## config.mk

```make
export PLATFORM = ihp-sg13g2
export DESIGN_NAME = clk_gen_rst_seq
export DESIGN_NICKNAME = d
export VERILOG_FILES = /design/src/rtl/clk_gen_pkg.sv /design/src/rtl/clk_gen_lock_filter.sv /design/src/rtl/clk_gen_rst_seq.sv
export SDC_FILE = /design/constraint.sdc
export NUM_CORES = 1
export LEC_CHECK = 0
export ABC_CLOCK_PERIOD_IN_PS = 4000
export BUFFER_PORTS_ARGS = -buffer_cell sg13g2_buf_2
export CAP_MARGIN = 5
export CORE_MARGIN = 20
export CORE_UTILIZATION = 55
export CTS_CLUSTER_DIAMETER = 120
export CTS_CLUSTER_SIZE = 5
export DETAILED_ROUTE_END_ITERATION = 7
export HOLD_SLACK_MARGIN = 0.05
export PLACE_DENSITY_LB_ADDON = 0.15
export SLEW_MARGIN = 30
export SYNTH_ARGS = -nofsm -noshare
export SYNTH_HDL_FRONTEND = slang
export SYNTH_SLANG_ARGS = --single-unit
```

## constraint.sdc

```tcl
create_clock -name CLK -period 4 [get_ports CLK]
set_input_delay 0.4 -clock CLK [delete_from_list [all_inputs] [get_ports CLK]]
set_output_delay 0.4 -clock CLK [all_outputs]
set_load 0.05 [all_outputs]
```

## src/rtl/clk_gen_pkg.sv

```systemverilog
// Shared types and helpers for the clock-stage reset/lock sequencer.
// State encoding, output widths and small elaboration-time functions.
package clk_gen_pkg;

  typedef enum logic [1:0] {
    RESET_STAGE = 2'd0,
    WAIT_LOCK   = 2'd1,
    RUNNING     = 2'd2,
    FAIL        = 2'd3
  } state_e;

  localparam int IDX_W      = 3;
  localparam int RETRY_W    = 4;
  localparam int LOST_W     = 8;
  localparam int MAX_STAGES = 8;

  function automatic int clog2(input int v);
    int r;
    r = 0;
    for (int i = 0; i < 31; i++) begin
      if ((1 << i) < v) r = i + 1;
    end
    return r;
  endfunction

  // Index of the lowest cleared bit; callers only use it when one exists.
  function automatic logic [IDX_W-1:0] lowest_zero(
    input logic [MAX_STAGES-1:0] v
  );
    logic [IDX_W-1:0] r;
    r = '0;
    for (int i = MAX_STAGES - 1; i >= 0; i--) begin
      if (!v[i]) r = IDX_W'(i);
    end
    return r;
  endfunction

endpackage

```

## src/rtl/clk_gen_lock_filter.sv

```systemverilog
// Per-stage lock conditioning: 2-flop synchroniser plus a high-run filter.
// The output falls as soon as the synchronised lock is seen low.
module clk_gen_lock_filter
  import clk_gen_pkg::*;
#(
  parameter int FILTER_CYCLES = 4
) (
  input  logic CLK,
  input  logic RST,
  input  logic LOCKED_IN,
  output logic LOCKED_OUT
);

  localparam int CW = clog2(FILTER_CYCLES + 1);

  logic          r_s1;
  logic          r_s2;
  logic [CW-1:0] r_cnt;

  always_ff @(posedge CLK) begin
    if (RST) begin
      r_s1  <= 1'b0;
      r_s2  <= 1'b0;
      r_cnt <= '0;
    end else begin
      r_s1 <= LOCKED_IN;
      r_s2 <= r_s1;
      if (!r_s2) begin
        r_cnt <= '0;
      end else if (r_cnt < CW'(FILTER_CYCLES - 1)) begin
        r_cnt <= r_cnt + CW'(1);
      end
    end
  end

  assign LOCKED_OUT = r_s2 && (r_cnt >= CW'(FILTER_CYCLES - 1));

endmodule

```

## src/rtl/clk_gen_rst_seq.sv

```systemverilog
// Reset/lock sequencer for a chain of cascaded clock-synthesis stages.
// Releases stage resets in order, re-sequences on lock loss, retries on timeout.
module clk_gen_rst_seq
  import clk_gen_pkg::*;
#(
  parameter int N_STAGES         = 2,
  parameter int RST_PULSE_CYCLES = 3,
  parameter int FILTER_CYCLES    = 4,
  parameter int LOCK_TIMEOUT     = 65535,
  parameter int MAX_RETRIES      = 7
) (
  input  logic                CLK,
  input  logic                RST,
  input  logic [N_STAGES-1:0] STAGE_LOCKED_IN,
  input  logic                FORCE_RESTART_IN,
  output logic [N_STAGES-1:0] STAGE_RST_OUT,
  output logic                ALL_LOCKED_OUT,
  output logic                FAIL_OUT,
  output logic [2:0]          STAGE_IDX_OUT,
  output logic [3:0]          RETRY_CNT_OUT,
  output logic [7:0]          LOST_CNT_OUT
);

  localparam int PW = clog2(RST_PULSE_CYCLES + 1);
  localparam int TW = clog2(LOCK_TIMEOUT + 1);

  logic [N_STAGES-1:0] w_lock_f;

  for (genvar g = 0; g < N_STAGES; g++) begin : g_filt
    clk_gen_lock_filter #(
      .FILTER_CYCLES(FILTER_CYCLES)
    ) u_filt (
      .CLK       (CLK),
      .RST       (RST),
      .LOCKED_IN (STAGE_LOCKED_IN[g]),
      .LOCKED_OUT(w_lock_f[g])
    );
  end

  state_e               r_state, w_state;
  logic [IDX_W-1:0]     r_k, w_k;
  logic [PW-1:0]        r_pcnt, w_pcnt;
  logic [TW-1:0]        r_tcnt, w_tcnt;
  logic [RETRY_W-1:0]   r_retry, w_retry;
  logic [LOST_W-1:0]    r_lost, w_lost;
  logic [N_STAGES-1:0]  r_stage_rst, w_stage_rst;
  logic                 r_all, w_all;
  logic                 r_fail, w_fail;

  logic [MAX_STAGES-1:0] w_lock8;
  logic [MAX_STAGES-1:0] w_low_ok;
  logic                  w_lower_lost;
  logic [IDX_W-1:0]      w_lower_idx;
  logic                  w_any_lost;
  logic [IDX_W-1:0]      w_any_idx;
  logic                  w_lock_k;
  logic [RETRY_W-1:0]    w_retry_inc;
  logic [LOST_W-1:0]     w_lost_inc;

  // Absent stages read as locked so the loss scan ignores them.
  always_comb begin
    w_lock8 = '1;
    w_lock8[N_STAGES-1:0] = w_lock_f;
    for (int i = 0; i < MAX_STAGES; i++) begin
      w_low_ok[i] = (IDX_W'(i) >= r_k) ? 1'b1 : w_lock8[i];
    end
    w_lower_lost = ~&w_low_ok;
    w_lower_idx  = lowest_zero(w_low_ok);
    w_any_lost   = ~&w_lock8;
    w_any_idx    = lowest_zero(w_lock8);
    w_lock_k     = w_lock8[r_k];
    w_retry_inc  = (&r_retry) ? r_retry : r_retry + RETRY_W'(1);
    w_lost_inc   = (&r_lost) ? r_lost : r_lost + LOST_W'(1);
  end

  always_comb begin
    w_state = r_state;
    w_k     = r_k;
    w_pcnt  = r_pcnt;
    w_tcnt  = r_tcnt;
    w_retry = r_retry;
    w_lost  = r_lost;

    if (FORCE_RESTART_IN) begin
      w_state = RESET_STAGE;
      w_k     = '0;
      w_pcnt  = '0;
      w_retry = '0;
    end else begin
      unique case (r_state)
        RESET_STAGE: begin
          if (r_pcnt == PW'(RST_PULSE_CYCLES - 1)) begin
            w_state = WAIT_LOCK;
            w_tcnt  = '0;
          end else begin
            w_pcnt = r_pcnt + PW'(1);
          end
        end
        WAIT_LOCK: begin
          if (w_lower_lost) begin
            w_lost  = w_lost_inc;
            w_retry = '0;
            w_k     = w_lower_idx;
            w_state = RESET_STAGE;
            w_pcnt  = '0;
          end else if (w_lock_k) begin
            w_retry = '0;
            if (r_k == IDX_W'(N_STAGES - 1)) begin
              w_state = RUNNING;
            end else begin
              w_k     = r_k + IDX_W'(1);
              w_state = RESET_STAGE;
              w_pcnt  = '0;
            end
          end else if (r_tcnt == TW'(LOCK_TIMEOUT - 1)) begin
            w_retry = w_retry_inc;
            w_pcnt  = '0;
            if (w_retry_inc == RETRY_W'(MAX_RETRIES)) begin
              w_state = FAIL;
            end else begin
              w_state = RESET_STAGE;
            end
          end else begin
            w_tcnt = r_tcnt + TW'(1);
          end
        end
        RUNNING: begin
          if (w_any_lost) begin
            w_lost  = w_lost_inc;
            w_k     = w_any_idx;
            w_state = RESET_STAGE;
            w_pcnt  = '0;
          end
        end
        FAIL: begin
          w_state = FAIL;
        end
        default: begin
          w_state = RESET_STAGE;
        end
      endcase
    end

    // Output registers load the decode of the next state.
    for (int i = 0; i < N_STAGES; i++) begin
      unique case (w_state)
        RESET_STAGE, FAIL: w_stage_rst[i] = (IDX_W'(i) >= w_k);
        WAIT_LOCK:         w_stage_rst[i] = (IDX_W'(i) > w_k);
        default:           w_stage_rst[i] = 1'b0;
      endcase
    end
    w_all  = (w_state == RUNNING);
    w_fail = (w_state == FAIL);
  end

  always_ff @(posedge CLK) begin
    if (RST) begin
      r_state     <= RESET_STAGE;
      r_k         <= '0;
      r_pcnt      <= '0;
      r_tcnt      <= '0;
      r_retry     <= '0;
      r_lost      <= '0;
      r_stage_rst <= '1;
      r_all       <= 1'b0;
      r_fail      <= 1'b0;
    end else begin
      r_state     <= w_state;
      r_k         <= w_k;
      r_pcnt      <= w_pcnt;
      r_tcnt      <= w_tcnt;
      r_retry     <= w_retry;
      r_lost      <= w_lost;
      r_stage_rst <= w_stage_rst;
      r_all       <= w_all;
      r_fail      <= w_fail;
    end
  end

  assign STAGE_RST_OUT  = r_stage_rst;
  assign ALL_LOCKED_OUT = r_all;
  assign FAIL_OUT       = r_fail;
  assign STAGE_IDX_OUT  = r_k;
  assign RETRY_CNT_OUT  = r_retry;
  assign LOST_CNT_OUT   = r_lost;

endmodule
```

## ihp-sg13g2_excerpts/config.mk

```make
# Excerpt of ihp-sg13g2/config.mk
# The design's config.mk overrides what is set with ?=.
export DONT_USE_CELLS += \
sg13g2_lgcp_1 \
sg13g2_sighold \
sg13g2_slgcp_1 \
sg13g2_dfrbp_2
export IO_PLACER_V ?= Metal2
export IO_PLACER_H ?= Metal3
export CORE_MARGIN ?= 17.5
export PLACE_DENSITY ?= 0.65
export MIN_ROUTING_LAYER    ?= Metal2
export MAX_ROUTING_LAYER    ?= Metal5
```

## ihp-sg13g2_excerpts/tech.lef

```lef
# Excerpt of ihp-sg13g2/lef/sg13g2_tech.lef
LAYER Metal1
  TYPE ROUTING ;
  DIRECTION HORIZONTAL ;
  PITCH 0.42 ;
  WIDTH 0.16 ;
END Metal1
LAYER Metal2
  TYPE ROUTING ;
  DIRECTION VERTICAL ;
  PITCH 0.48 ;
  WIDTH 0.20 ;
END Metal2
LAYER Metal3
  TYPE ROUTING ;
  DIRECTION HORIZONTAL ;
  PITCH 0.42 ;
  WIDTH 0.20 ;
END Metal3
LAYER Metal4
  TYPE ROUTING ;
  DIRECTION VERTICAL ;
  PITCH 0.48 ;
  WIDTH 0.20 ;
END Metal4
LAYER Metal5
  TYPE ROUTING ;
  DIRECTION HORIZONTAL ;
  PITCH 0.42 ;
  WIDTH 0.20 ;
END Metal5
# Excerpt of ihp-sg13g2/lef/sg13g2_stdcell.lef
SITE CoreSite
  CLASS CORE ;
  SIZE 0.48 BY 3.78 ;
END CoreSite
```

## ihp-sg13g2_excerpts/setRC.tcl

```tcl
# Excerpt of ihp-sg13g2/setRC.tcl
# Resistance in kohm and capacitance in pF, per um of wire. Final timing uses extracted values instead.
set_layer_rc -layer Metal2 -resistance 2.53519E-03 -capacitance 1.69121E-04
set_layer_rc -layer Metal3 -resistance 1.54329E-03 -capacitance 1.82832E-04
set_layer_rc -layer Metal4 -resistance 6.31424E-04 -capacitance 1.66454E-04
set_layer_rc -layer Metal5 -resistance 6.84051E-04 -capacitance 8.57431E-05
set_wire_rc -signal -resistance 2.07259E-03 -capacitance 1.73072E-04
set_wire_rc -clock -resistance 2.48603E-03 -capacitance 1.44812E-04
```

## ihp-sg13g2_excerpts/cells.lib

```liberty
/* Excerpt of the cell library that the flow read, with its values unchanged. Cells: for some kinds
   of gate, the type with the most total area after synthesis (run 1). It also covers part of the
   worst setup path after layout (run 1). Some of that path's arcs have their delay table, in full.
   Further tables are examples, with their first few index points only. Everything else is left out.
   */
/* ihp-sg13g2/lib/sg13g2_stdcell_typ_1p20V_25C.lib */
library (sg13g2_stdcell_typ_1p20V_25C) {
  delay_model : table_lookup;
  capacitive_load_unit (1,pf);
  leakage_power_unit : "1pW";
  time_unit : "1ns";
  voltage_unit : "1V";
  nom_temperature : 25;
  nom_voltage : 1.2;
  operating_conditions (sg13g2_stdcell_typ_1p20V_25C) {
    process : 1;
    temperature : 25;
    voltage : 1.2;
  }
  lu_table_template (TIMING_DELAY_7x7ds1) {
    variable_1 : input_net_transition;
    variable_2 : total_output_net_capacitance;
  }
  power_lut_template (passive_POWER_7x1ds1) {
    variable_1 : input_transition_time;
  }
  cell (sg13g2_a21oi_1) {
    area : 9.072;
    cell_leakage_power : 114.477;
    pin (Y) {
      direction : "output";
      function : "!((A1*A2)+B1)";
      max_capacitance : 0.3;
      timing () {
        related_pin : "A2";
        timing_sense : negative_unate;
        timing_type : combinational;
        cell_rise (TIMING_DELAY_7x7ds1) {
          index_1 ("0.0186, 0.0966, 0.174, 0.3294, 0.6408, 1.263, 2.5074");
          index_2 ("0.001, 0.0234, 0.039, 0.0648, 0.108, 0.18, 0.3");
          values ( \
            "0.0549455, 0.186451, 0.276798, 0.42621, 0.675843, 1.09195, 1.7847", \
            "0.0831245, 0.219637, 0.310125, 0.459486, 0.709508, 1.12567, 1.81979", \
            "0.100136, 0.247476, 0.338835, 0.488364, 0.738427, 1.15533, 1.84734", \
            "0.12236, 0.296557, 0.393826, 0.546295, 0.796906, 1.21322, 1.90683", \
            "0.149599, 0.375366, 0.487611, 0.654506, 0.914106, 1.33362, 2.02739", \
            "0.180584, 0.486707, 0.627909, 0.826543, 1.11728, 1.56075, 2.26428", \
            "0.221985, 0.635455, 0.826465, 1.08257, 1.43728, 1.94731, 2.70578" \
          );
        }
      }
    }
    pin (A1) {
      direction : "input";
      capacitance : 0.00301392;
    }
    pin (A2) {
      direction : "input";
      capacitance : 0.00304949;
    }
    pin (B1) {
      direction : "input";
      capacitance : 0.00287829;
    }
  }
  cell (sg13g2_buf_1) {
    area : 7.2576;
    pin (X) {
      direction : "output";
      function : "A";
      max_capacitance : 0.3;
      timing () {
        related_pin : "A";
        timing_sense : positive_unate;
        timing_type : combinational;
        cell_rise (TIMING_DELAY_7x7ds1) {
          index_1 ("0.0186, 0.0966, 0.174, 0.3294, 0.6408, 1.263, 2.5074");
          index_2 ("0.001, 0.0234, 0.039, 0.0648, 0.108, 0.18, 0.3");
          values ( \
            "0.0497009, 0.115315, 0.158891, 0.230819, 0.350969, 0.551218, 0.884669", \
            "0.0829743, 0.149228, 0.192875, 0.26469, 0.385024, 0.585176, 0.91895", \
            "0.103788, 0.170779, 0.214343, 0.286279, 0.406452, 0.606907, 0.940268", \
            "0.132908, 0.202704, 0.246186, 0.317797, 0.437829, 0.63809, 0.971759", \
            "0.172056, 0.249008, 0.292117, 0.363637, 0.483223, 0.683356, 1.01661", \
            "0.224761, 0.315172, 0.358203, 0.429152, 0.5489, 0.747993, 1.08054", \
            "0.295565, 0.406667, 0.45348, 0.525325, 0.64542, 0.845755, 1.1786" \
          );
        }
      }
    }
    pin (A) {
      direction : "input";
      capacitance : 0.00226339;
    }
  }
  cell (sg13g2_dfrbpq_1) {
    area : 48.9888;
    cell_leakage_power : 510.516;
    pin (Q) {
      direction : "output";
      function : "IQ";
      max_capacitance : 0.3;
    }
    pin (CLK) {
      direction : "input";
      capacitance : 0.00276968;
      internal_power () {
        rise_power (passive_POWER_7x1ds1) {
          index_1 ("0.0186, 0.0966");
          values ( \
            "0.0110468, 0.0106605" \
          );
        }
      }
    }
    pin (D) {
      direction : "input";
      capacitance : 0.00141962;
    }
    pin (RESET_B) {
      direction : "input";
      capacitance : 0.00508666;
    }
    ff (IQ,IQN) {
      clear : "RESET_B'";
      clocked_on : "CLK";
      next_state : "D";
    }
  }
  cell (sg13g2_mux2_1) {
    area : 18.144;
    cell_leakage_power : 246.339;
    pin (X) {
      direction : "output";
      function : "(!S*A0)+(S*A1)";
      max_capacitance : 0.3;
    }
    pin (A0) {
      direction : "input";
      capacitance : 0.00278055;
    }
    pin (A1) {
      direction : "input";
      capacitance : 0.00288461;
    }
    pin (S) {
      direction : "input";
      capacitance : 0.00505031;
    }
  }
  cell (sg13g2_nand3_1) {
    area : 9.072;
    cell_leakage_power : 87.1848;
    pin (Y) {
      direction : "output";
      function : "!(A*B*C)";
      max_capacitance : 0.3;
    }
    pin (A) {
      direction : "input";
      capacitance : 0.00287977;
    }
    pin (B) {
      direction : "input";
      capacitance : 0.00300949;
    }
    pin (C) {
      direction : "input";
      capacitance : 0.00297917;
    }
  }
  cell (sg13g2_nor2_1) {
    area : 7.2576;
    cell_leakage_power : 82.9235;
    pin (Y) {
      direction : "output";
      function : "!(A+B)";
      max_capacitance : 0.3;
    }
    pin (A) {
      direction : "input";
      capacitance : 0.00304068;
    }
    pin (B) {
      direction : "input";
      capacitance : 0.00291906;
    }
  }
  cell (sg13g2_o21ai_1) {
    area : 9.072;
    pin (Y) {
      direction : "output";
      function : "!((A1+A2)*B1)";
      max_capacitance : 0.3;
      timing () {
        related_pin : "A2";
        timing_sense : negative_unate;
        timing_type : combinational;
        cell_rise (TIMING_DELAY_7x7ds1) {
          index_1 ("0.0186, 0.0966, 0.174, 0.3294, 0.6408, 1.263, 2.5074");
          index_2 ("0.001, 0.0234, 0.039, 0.0648, 0.108, 0.18, 0.3");
          values ( \
            "0.0584838, 0.216364, 0.323736, 0.501108, 0.797254, 1.29094, 2.11355", \
            "0.0878974, 0.251992, 0.359716, 0.537206, 0.834034, 1.32767, 2.1505", \
            "0.108542, 0.286795, 0.394957, 0.572486, 0.869307, 1.3633, 2.186", \
            "0.138326, 0.351492, 0.466028, 0.646014, 0.942668, 1.43697, 2.25916", \
            "0.182284, 0.454787, 0.590403, 0.787454, 1.09313, 1.58775, 2.4096", \
            "0.246029, 0.602823, 0.773941, 1.01491, 1.36082, 1.8818, 2.7062", \
            "0.341258, 0.812032, 1.03885, 1.34698, 1.78162, 2.39048, 3.28783" \
          );
        }
      }
    }
    pin (A1) {
      direction : "input";
      capacitance : 0.00337155;
    }
    pin (A2) {
      direction : "input";
      capacitance : 0.0033406;
    }
    pin (B1) {
      direction : "input";
      capacitance : 0.00320963;
    }
  }
}
```

---- Use of the excerpt's cells after synthesis (run 1) ----
cells by type
  cell type                      number  total area (um^2)
  dfrbpq_1                       49      2400.5
  a21oi_1                        38      344.7
  nor2_1                         45      326.6
  mux2_1                         14      254.0
  nand3_1                        26      235.9
  o21ai_1                        11      99.8
  buf_1                          12      87.1
  types not in the excerpt (25)  154     1518.5
  total                          349     5267.0

---- Slew, load and delay along the final worst setup path (run 1) ----
Loads are pin plus wire capacitance. Wire resistance can move a delay away from a plain table lookup.
start of the path
  kind .................................... register to register
  clock arrival at the launching flip-flop .. 0.2344 ns
arcs
  cell type  arc       edge in and out  input wire delay (ns)  input transition (ns)  fanout  load capacitance (pF)  arc delay (ns)
  dfrbpq_1   CLK -> Q  rise -> rise     0.0000                 0.0498                 6       0.0290                 0.2522
  buf_1      A -> X    rise -> rise     0.0001                 0.1235                 8       0.0315                 0.1793
  nand4_1    B -> Y    rise -> fall     0.0000                 0.1344                 1       0.0042                 0.1335
  o21ai_1    A2 -> Y   fall -> rise     0.0000                 0.0944                 8       0.0400                 0.3650
  nand3_1    C -> Y    rise -> fall     0.0009                 0.4135                 2       0.0075                 0.1848
  buf_1      A -> X    fall -> fall     0.0001                 0.1180                 8       0.0430                 0.1910
  a21oi_1    A2 -> Y   fall -> rise     0.0010                 0.1383                 1       0.0066                 0.1280
  mux2_1     S -> X    rise -> fall     0.0001                 0.0900                 1       0.0023                 0.1731
end of the path
  data arrival time ....................... 1.8436 ns
  required time ........................... 4.1209 ns
  setup slack ............................. 2.2773 ns

==> results.toml, run 1 <==
[clock_tree]
cts_setup_buffers = 0
htreeDepth = 3
clkSlewWorstSetupHoldPaths_ps = 50
cts_resized = 0
cts_root_buf = "buf_4"
clk-insertion-delay-late_ps = 230
cts.path.max_buffers = 2
cts_hold_buf = 0
cts_tree = "done"
cts_made_buffers = 9
cts.sinks = 49

[cells_and_area]
n_antenna_cell = 0
multi_input_area_um2 = 2610
fill_cells = 477
nets = 436
syn_to_final_growth_pct = 13.4
regArea_um2 = 2400
stdcell_count = 436
layout-drive-gt1-share = 0.0917

[routing]
wire_per_inst_um = 20.1
first_iter_violations = 141
wl_um = 8750
avgViaCountPerCell = 5.82
drc = 0
dr_wl_metal4_um = 280
drt-metal2-wl_um = 4750
wl_metal3_um = 3690
dr.pass1.iters = 4
vias = 2536
ant_nets = 0

[floorplanning]
start_util = 0.572
dieArea_um2 = 19000
tapCellCount = 0
num_io_pins = 24
core_region_area_um2 = 9210
die_h_um = 138
die_w_um = 138
rows = 25

[yosys]
synth.distinct_cells = 32
synth-seq-cells = 49
ys_seq_area_frac = 0.456
yosys.area.top_type = "dfrbpq_1"
synth.avg_cell_area_um2 = 15.1
yosysTopAreaCellShare = 0.456
yosysWarnings = 1
synth_cells = 349
synth.area.top_cells = "dfrbpq_1, a21oi_1, nor2_1"
syn_area_um2 = 5270

[timing]
drv_slew = 0
worst_pin_slew_ps = 413
timing.fmax_ghz = 0.580
relSlewSlack = 0.835
rsz0062_at_grt = "false"
min_period_ps = 1720
setup_viol = 0
drv_fanout = 0
clock_skew_ps = 4.66
finalCritPeriodShare = 0.431
tns_ps = 0
hold_viol_final = 0

[pwr]
p_per_area_nw_per_um2 = 149
peakVddDrop_uv = 1920
p_leak_nw = 224
finalPower_uw = 893

[grt]
grt_pass1_vias = 2568
grt_max_degree = 9
grt_use_total = 0.0656
grt_overflow = 0
antenna_found_initial = 0
grt_pass1_wl_um = 14700

[worst_setup_path]
timing.rr.start = "STAGE_IDX_OUT[0]"
critPathLaunchType = "flop"
cp-end-kind = "flop"
cp.required_ps = 4120
r2r-end = "r_tcnt[9]"
reg2reg_slack_ps = 2280
setup.worst_path.class = "reg -> reg"
critPathArrivalTime_ps = 1840
crit_fanout = 8
rr_worst_depth = 7

[worst_hold_path]
min_path_cells = 1
hold_class = "reg -> reg"
whs_endpoint = "g_filt[1].u_filt.r_s2"
hp-start = "g_filt[1].u_filt.r_s1"

[placement]
place_congestion = 0.490
port_buffers = 23
dp_cells = 420
hpwl_um = 6840

[run_status]
outcome = "complete, no violations"

[run]
drv_cap = 0
## worst max-delay path, stage by stage (launching register included)
cell      delay [ps]
dfrbpq_1         250
buf_1            180
nand4_1          130
o21ai_1          370
nand3_1          180
buf_1            190
a21oi_1          130
mux2_1           170
## how the worst max path moves through the flow
stage,endpoint,cells past startpoint,slack (ps),startpoint
2_1_floorplan,r_tcnt[14],7,2570,STAGE_IDX_OUT[2]
3_3_place_gp,r_tcnt[9],7,2340,STAGE_IDX_OUT[0]
3_5_place_dp,r_tcnt[5],7,2300,STAGE_IDX_OUT[0]
4_1_cts,r_tcnt[5],7,2290,STAGE_IDX_OUT[0]
5_1_grt,r_tcnt[14],6,2160,STAGE_IDX_OUT[0]
6_report,r_tcnt[9],7,2280,STAGE_IDX_OUT[0]
## flip-flops by register name (all words and copies together), names as in the netlist
signal,flops
ALL_LOCKED_OUT,1
g_filt.u_filt.r_cnt,6
STAGE_RST_OUT,2
FAIL_OUT,1
g_filt.u_filt.r_s1,2
STAGE_IDX_OUT,3
r_pcnt,2
r_tcnt,16
g_filt.u_filt.r_s2,2
RETRY_CNT_OUT,4
r_state,2
LOST_CNT_OUT,8
## layout make-up
cell class / count / share of cell area
flip-flops and latches: 49 / 0.402
repair buffers: 40 / 0.0556
tie cells: 49 / 0.0595
multi-input cells: 262 / 0.437
clock buffers: 9 / 0.0219
clock inverters: 7 / 0.00638
inverters: 20 / 0.0182
## synth_stat cells (all sizes together)
| cell type | instances |
|---|---|
| a21o | 11 |
| inv | 20 |
| nand3 | 26 |
| a221oi | 3 |
| nor2 | 46 |
| nand2 | 20 |
| nor4 | 9 |
| nand3b | 5 |
| tiehi | 1 |
| a21oi | 40 |
| or4 | 1 |
| and2 | 18 |
| xnor2 | 7 |
| nor2b | 10 |
| o21ai | 11 |
| a22oi | 5 |
| mux2 | 14 |
| nand2b | 4 |
| dfrbpq | 49 |
| and3 | 3 |
| and4 | 3 |
| buf | 17 |
| or2 | 5 |
| nand4 | 10 |
| nor3 | 11 |
## kinds of logic after synthesis
| kind of cell | Yosys count | share of synthesized area |
|---|---|---|
| and+or+nand+nor | 171 | 0.292 |
| AOI/OAI and AO/OA | 70 | 0.135 |
| DFF | 49 | 0.456 |
| buffers and inverters | 37 | 0.0479 |
| muxes | 14 | 0.0482 |
| xor gates and xnor gates | 7 | 0.0193 |
| other | 1 | 0.00138 |
## metal layers
| layer | global-route usage | share of wire | vias up |
|---|---|---|---|
| Metal4 | 0 | 0.032 | 4 |
| Metal1 | - | - | 1374 |
| Metal2 | 0.177 | 0.54 | 1094 |
| Metal3 | 0.0958 | 0.42 | 64 |
| Metal5 | 0 | 0.0029 | - |
## cells in the final DEF (no fill, tap or decap), drive strengths merged, types with 4 or more instances in the layout
| master | instances |
|---|---|
| nand3b | 5 |
| tiehi | 49 |
| nand4 | 10 |
| a22oi | 5 |
| nand3 | 26 |
| nand2b | 4 |
| buf | 49 |
| or2 | 5 |
| and2 | 18 |
| nor2b | 10 |
| mux2 | 14 |
| o21ai | 11 |
| dfrbpq | 49 |
| nor2 | 46 |
| xnor2 | 7 |
| inv | 27 |
| a21oi | 40 |
| nand2 | 20 |
| nor3 | 11 |
| a21o | 11 |
| nor4 | 9 |
## where the power goes
part | internal, mW | switching, mW
Sequential | 0.661 | 0.00209
Combinational | 0.00861 | 0.0211
Clock | 0.0882 | 0.111
Total | 0.758 | 0.134
## stage by stage
step                      hold slack (ps)   util  worst slack, ps  cell area (µm²)
after floorplan                       246      -             2570             5620
after global placement                250  0.630             2340             5800
after detailed placement              252  0.630             2300             5800
after CTS                             265  0.649             2290             5970
after global routing                  269  0.649             2160             5970
final                                 262  0.649             2280             5970
Note: power is estimated with default switching activity, not from simulation.
==> inputs of run 2 (changes only) <==
--- a/config.mk
+++ b/config.mk
@@ -5,7 +5,7 @@
 export SDC_FILE = /design/constraint.sdc
 export NUM_CORES = 1
 export LEC_CHECK = 0
-export ABC_CLOCK_PERIOD_IN_PS = 4000
+export ABC_CLOCK_PERIOD_IN_PS = 1700
 export BUFFER_PORTS_ARGS = -buffer_cell sg13g2_buf_2
 export CAP_MARGIN = 5
 export CORE_MARGIN = 20
==> constraint.sdc (replaced) <==
create_clock -name CLK -period 1.7 [get_ports CLK]
set_input_delay 0.17 -clock CLK [delete_from_list [all_inputs] [get_ports CLK]]
set_output_delay 0.17 -clock CLK [all_outputs]
set_load 0.05 [all_outputs]
==> results.toml, run 2 (synthesized netlist as in run 1, its figures left out) <==
[pwr]
clockPowerShare = 0.225
p_leak_nw = 217
netSwitchingFraction = 0.152
switchingPower_uw = 320
p_per_area_nw_per_um2 = 349
p_comb_frac = 0.033
internal_power_mw = 1.78
seq_power_share = 0.742
peakVddDrop_uv = 2690

[worst_setup_path]
setup.worst_path.class = "reg -> reg"
crit_fanout = 5
cp-end-kind = "flop"
critPathArrivalTime_ps = 1690
cp.required_ps = 1810
critPathLaunchType = "flop"

[timing]
min_period_ps = 1590
clock_skew_ps = 7.69
tns_ps = 0
rsz0062_at_grt = "false"
worst_pin_slew_ps = 301
setup_viol = 0
timing.fmax_ghz = 0.630
drv_fanout = 0
hold_viol_final = 0
finalCritPeriodShare = 0.934
drv_slew = 0
relSlewSlack = 0.880

[routing]
ant_nets = 0
first_iter_violations = 189
vias = 2592
dr.pass1.iters = 4
drc = 0
wire_per_inst_um = 20.6
avgViaCountPerCell = 5.85
wl_um = 9110

[run_status]
outcome = "complete, no violations"

[clock_tree]
cts_made_buffers = 9
cts.path.max_buffers = 2
cts_tree = "done"
htreeDepth = 3
cts.sinks = 49
clk-insertion-delay-late_ps = 230
cts_root_buf = "buf_4"
clkSlewWorstSetupHoldPaths_ps = 50

[grt]
grt_pass1_wl_um = 15200
antenna_found_initial = 0
grt_overflow = 0
grt_use_total = 0.0681
grt_pass1_vias = 2596
grt_max_degree = 9

[worst_hold_path]
hold_class = "in -> reg"

[floorplanning]
die_w_um = 138
dieArea_um2 = 19000
start_util = 0.572
tapCellCount = 0
die_h_um = 138
rows = 25
num_io_pins = 24
core_region_area_um2 = 9210

[placement]
hpwl_um = 7100
place_congestion = 0.490
port_buffers = 23
placed_area_um2 = 5850

[cells_and_area]
final_area_um2 = 6020
layout.cells.most_common_list = "dfrbpq_1, tiehi, nor2_1, a21oi_1, inv_1"
largest_register_ffs = 16
syn_to_final_growth_pct = 14.4
n_antenna_cell = 0
nets = 443
layout-drive-gt1-share = 0.0903
largest_register = "r_tcnt"

[run]
drv_cap = 0
==> run 2: changes by cell type in the layout (fill, tap and decap cells not counted), sizes merged <==
cell  change
buf       +7
==> run 2: cell type report <==
cell class,instances,area (µm²)
clock buffer,9,131
clock inverter,7,38.1
multi-input combinational,262,2610
timing repair buffer,47,383
sequential,49,2400
inverter,20,109
tie,49,356
fill,496,3180
==> run 2: metal layers <==
metal   track usage  wire length [µm]  vias to the layer above
Metal4            0               424                        0
Metal2        0.184              4850                     1132
Metal1            -                 -                     1385
Metal5            0                 0                        -
Metal3       0.0989              3840                       75
==> run 2: worst paths after layout <==
kind,startpoint,endpoint,slack (ps),cells after the start
worst min register to register,g_filt[0].u_filt.r_s1,g_filt[0].u_filt.r_s2,250,1
worst max register to register,g_filt[0].u_filt.r_cnt[0],STAGE_RST_OUT[1],110,7
worst min-delay path,STAGE_LOCKED_IN[0],g_filt[0].u_filt.r_s1,90,2
worst max-delay path,g_filt[0].u_filt.r_cnt[0],STAGE_RST_OUT[1],110,7
==> run 2: power by group through the flow <==
| stage | Clock (mW) | Combinational [mW] | Sequential, mW |
|---|---|---|---|
| finish | 0.473 | 0.0701 | 1.56 |
| global route | 0.525 | 0.0791 | 1.56 |
| CTS | 0.486 | 0.0686 | 1.56 |
| detailed placement | 0 | 0.0683 | 1.58 |
| global placement | 0 | 0.0670 | 1.58 |
| floorplan | 0 | 0.0511 | 1.58 |
==> run 2: timing repair <==
action	4_1_cts	5_1_grt
hold buffers	0	0
endpoints found under the setup margin	0	1
gates resized for setup	0	0
setup buffers	0	1
==> run 2: worst max-delay path: stages, from the launching register on <==
cell      delay (ps)
dfrbpq_1         230
a21o_1           180
nand4_1          140
o21ai_1          220
buf_1            190
nand3_1          150
a221oi_1         240
a21oi_1          110
==> run 2: through the flow <==
stage | power, mW | worst slack (ps) | hold WS [ps] | cells | utilization
finish | 2.10 | 112 | 88.9 | 443 | 0.654
global route | 2.16 | 0.895 | 61.5 | 443 | 0.654
CTS | 2.11 | 148 | 77.2 | 442 | 0.653
detailed placement | 1.65 | 179 | 251 | 426 | 0.635
global placement | 1.65 | 272 | 248 | 426 | 0.635
floorplan | 1.63 | 267 | 246 | 397 | -
==> inputs of run 3 (changes only) <==
--- a/config.mk
+++ b/config.mk
@@ -9,7 +9,7 @@
 export BUFFER_PORTS_ARGS = -buffer_cell sg13g2_buf_2
 export CAP_MARGIN = 5
 export CORE_MARGIN = 20
-export CORE_UTILIZATION = 55
+export CORE_UTILIZATION = 40
 export CTS_CLUSTER_DIAMETER = 120
 export CTS_CLUSTER_SIZE = 5
 export DETAILED_ROUTE_END_ITERATION = 7
==> results.toml, run 3 (synthesized netlist as in run 1, its figures left out) <==
[run_status]
outcome = "complete, no violations"

[timing]
setup_viol = 0
holdWs_ps = 82.3
drv_slew = 0
clock_skew_ps = 6.52
relSlewSlack = 0.859
worst_pin_slew_ps = 354
drv_fanout = 0
finalCritPeriodShare = 0.881
tns_ps = 0
rsz0062_at_grt = "false"
min_period_ps = 1500
hold_viol_final = 0
timing.fmax_ghz = 0.668

[routing]
dr_wl_metal4_um = 119
dr.pass1.iters = 4
drc = 0
wire_per_inst_um = 20.4
first_iter_violations = 112
wl_metal3_um = 4060
wl_um = 9100
drt-metal2-wl_um = 4920
vias = 2519
ant_nets = 0
avgViaCountPerCell = 5.65

[placement]
place_congestion = 0.470
port_buffers = 23
hpwl_um = 6970
dp_cells = 428
placed_area_um2 = 5860

[worst_setup_path]
setup.worst_path.class = "reg -> reg"
reg2reg_slack_ps = 200
rr_worst_depth = 8
crit_fanout = 5
critPathArrivalTime_ps = 1620
timing.rr.start = "g_filt[0].u_filt.r_cnt[0]"
cp.required_ps = 1820
r2r-end = "r_tcnt[12]"
cp-end-kind = "flop"
critPathLaunchType = "flop"

[clock_tree]
cts_resized = 0
clk-insertion-delay-late_ps = 230
cts.sinks = 49
htreeDepth = 3
cts_made_buffers = 9
cts.path.max_buffers = 2
cts_setup_buffers = 0
cts_tree = "done"
cts_root_buf = "buf_4"
clkSlewWorstSetupHoldPaths_ps = 50
cts_hold_buf = 0

[grt]
grt_use_total = 0.0547
grt_pass1_vias = 2559
grt_overflow = 0
grt_max_degree = 9
grt_pass1_wl_um = 15300
antenna_found_initial = 0

[worst_hold_path]
min_path_cells = 2
hp-start = "STAGE_LOCKED_IN[0]"
hold_class = "in -> reg"
whs_endpoint = "g_filt[0].u_filt.r_s1"

[cells_and_area]
fill_cells = 786
largest_register_ffs = 16
nets = 446
n_antenna_cell = 0
layout-drive-gt1-share = 0.0942
final_area_um2 = 6050
largest_register = "r_tcnt"
layout.cells.most_common_list = "dfrbpq_1, tiehi, nor2_1, a21oi_1, inv_1"
stdcell_count = 446
syn_to_final_growth_pct = 14.8

[floorplanning]
die_h_um = 155
start_util = 0.421
rows = 29
tapCellCount = 0
num_io_pins = 24
dieArea_um2 = 23900
die_w_um = 155
core_region_area_um2 = 12500

[pwr]
p_leak_nw = 416
finalPower_mw = 2.11
peakVddDrop_uv = 4410
p_per_area_nw_per_um2 = 348

[run]
drv_cap = 0
-- run 3: layout make-up --
cell class | count | area (µm²) | share of cell area
clock buffer | 9 | 131 | 0.0216
clock inverter | 7 | 38.1 | 0.00630
inverter | 20 | 109 | 0.0180
multi-input combinational | 262 | 2610 | 0.431
sequential | 49 | 2400 | 0.397
tie | 49 | 356 | 0.0588
timing repair buffer | 50 | 408 | 0.0675
-- run 3: worst max path at each step --
| stage | start | end | slack, ps |
|---|---|---|---|
| after floorplan | STAGE_IDX_OUT[2] | r_tcnt[14] | 270 |
| after global placement | g_filt[0].u_filt.r_cnt[0] | STAGE_RST_OUT[0] | 220 |
| after detailed placement | g_filt[0].u_filt.r_cnt[0] | STAGE_RST_OUT[0] | 170 |
| after CTS | g_filt[0].u_filt.r_cnt[0] | STAGE_RST_OUT[0] | 160 |
| after global routing | r_state[0] | LOST_CNT_OUT[6] | 80 |
| final | g_filt[0].u_filt.r_cnt[0] | r_tcnt[12] | 200 |
-- run 3: routing by layer --
metal | track usage | part of all wire | up-vias
Metal1 | - | - | 1389
Metal2 | 0.136 | 0.54 | 1102
Metal3 | 0.0881 | 0.45 | 28
Metal4 | 0 | 0.013 | 0
Metal5 | 0 | 0 | -
-- run 3: critical path, stage by stage (launching register included) --
cell and delay (ps):
dfrbpq_1 230, a21o_1 180, nand4_1 140, o21ai_1 130
buf_2 130, buf_1 80, nand4_1 200, a21oi_1 130
mux2_1 170
-- run 3: power breakdown --
| part | switching [mW] | internal [mW] | total, mW |
|---|---|---|---|
| clock network | 0.267 | 0.208 | 0.475 |
| logic | 0.0496 | 0.0204 | 0.0701 |
| registers | 0.00511 | 1.56 | 1.56 |
-- run 3: stage by stage --
stage / util / setup WS [ps]
floorplan: - / 267
global placement: 0.468 / 216
detailed placement: 0.468 / 174
CTS: 0.482 / 155
global route: 0.483 / 76.5
finish: 0.483 / 202
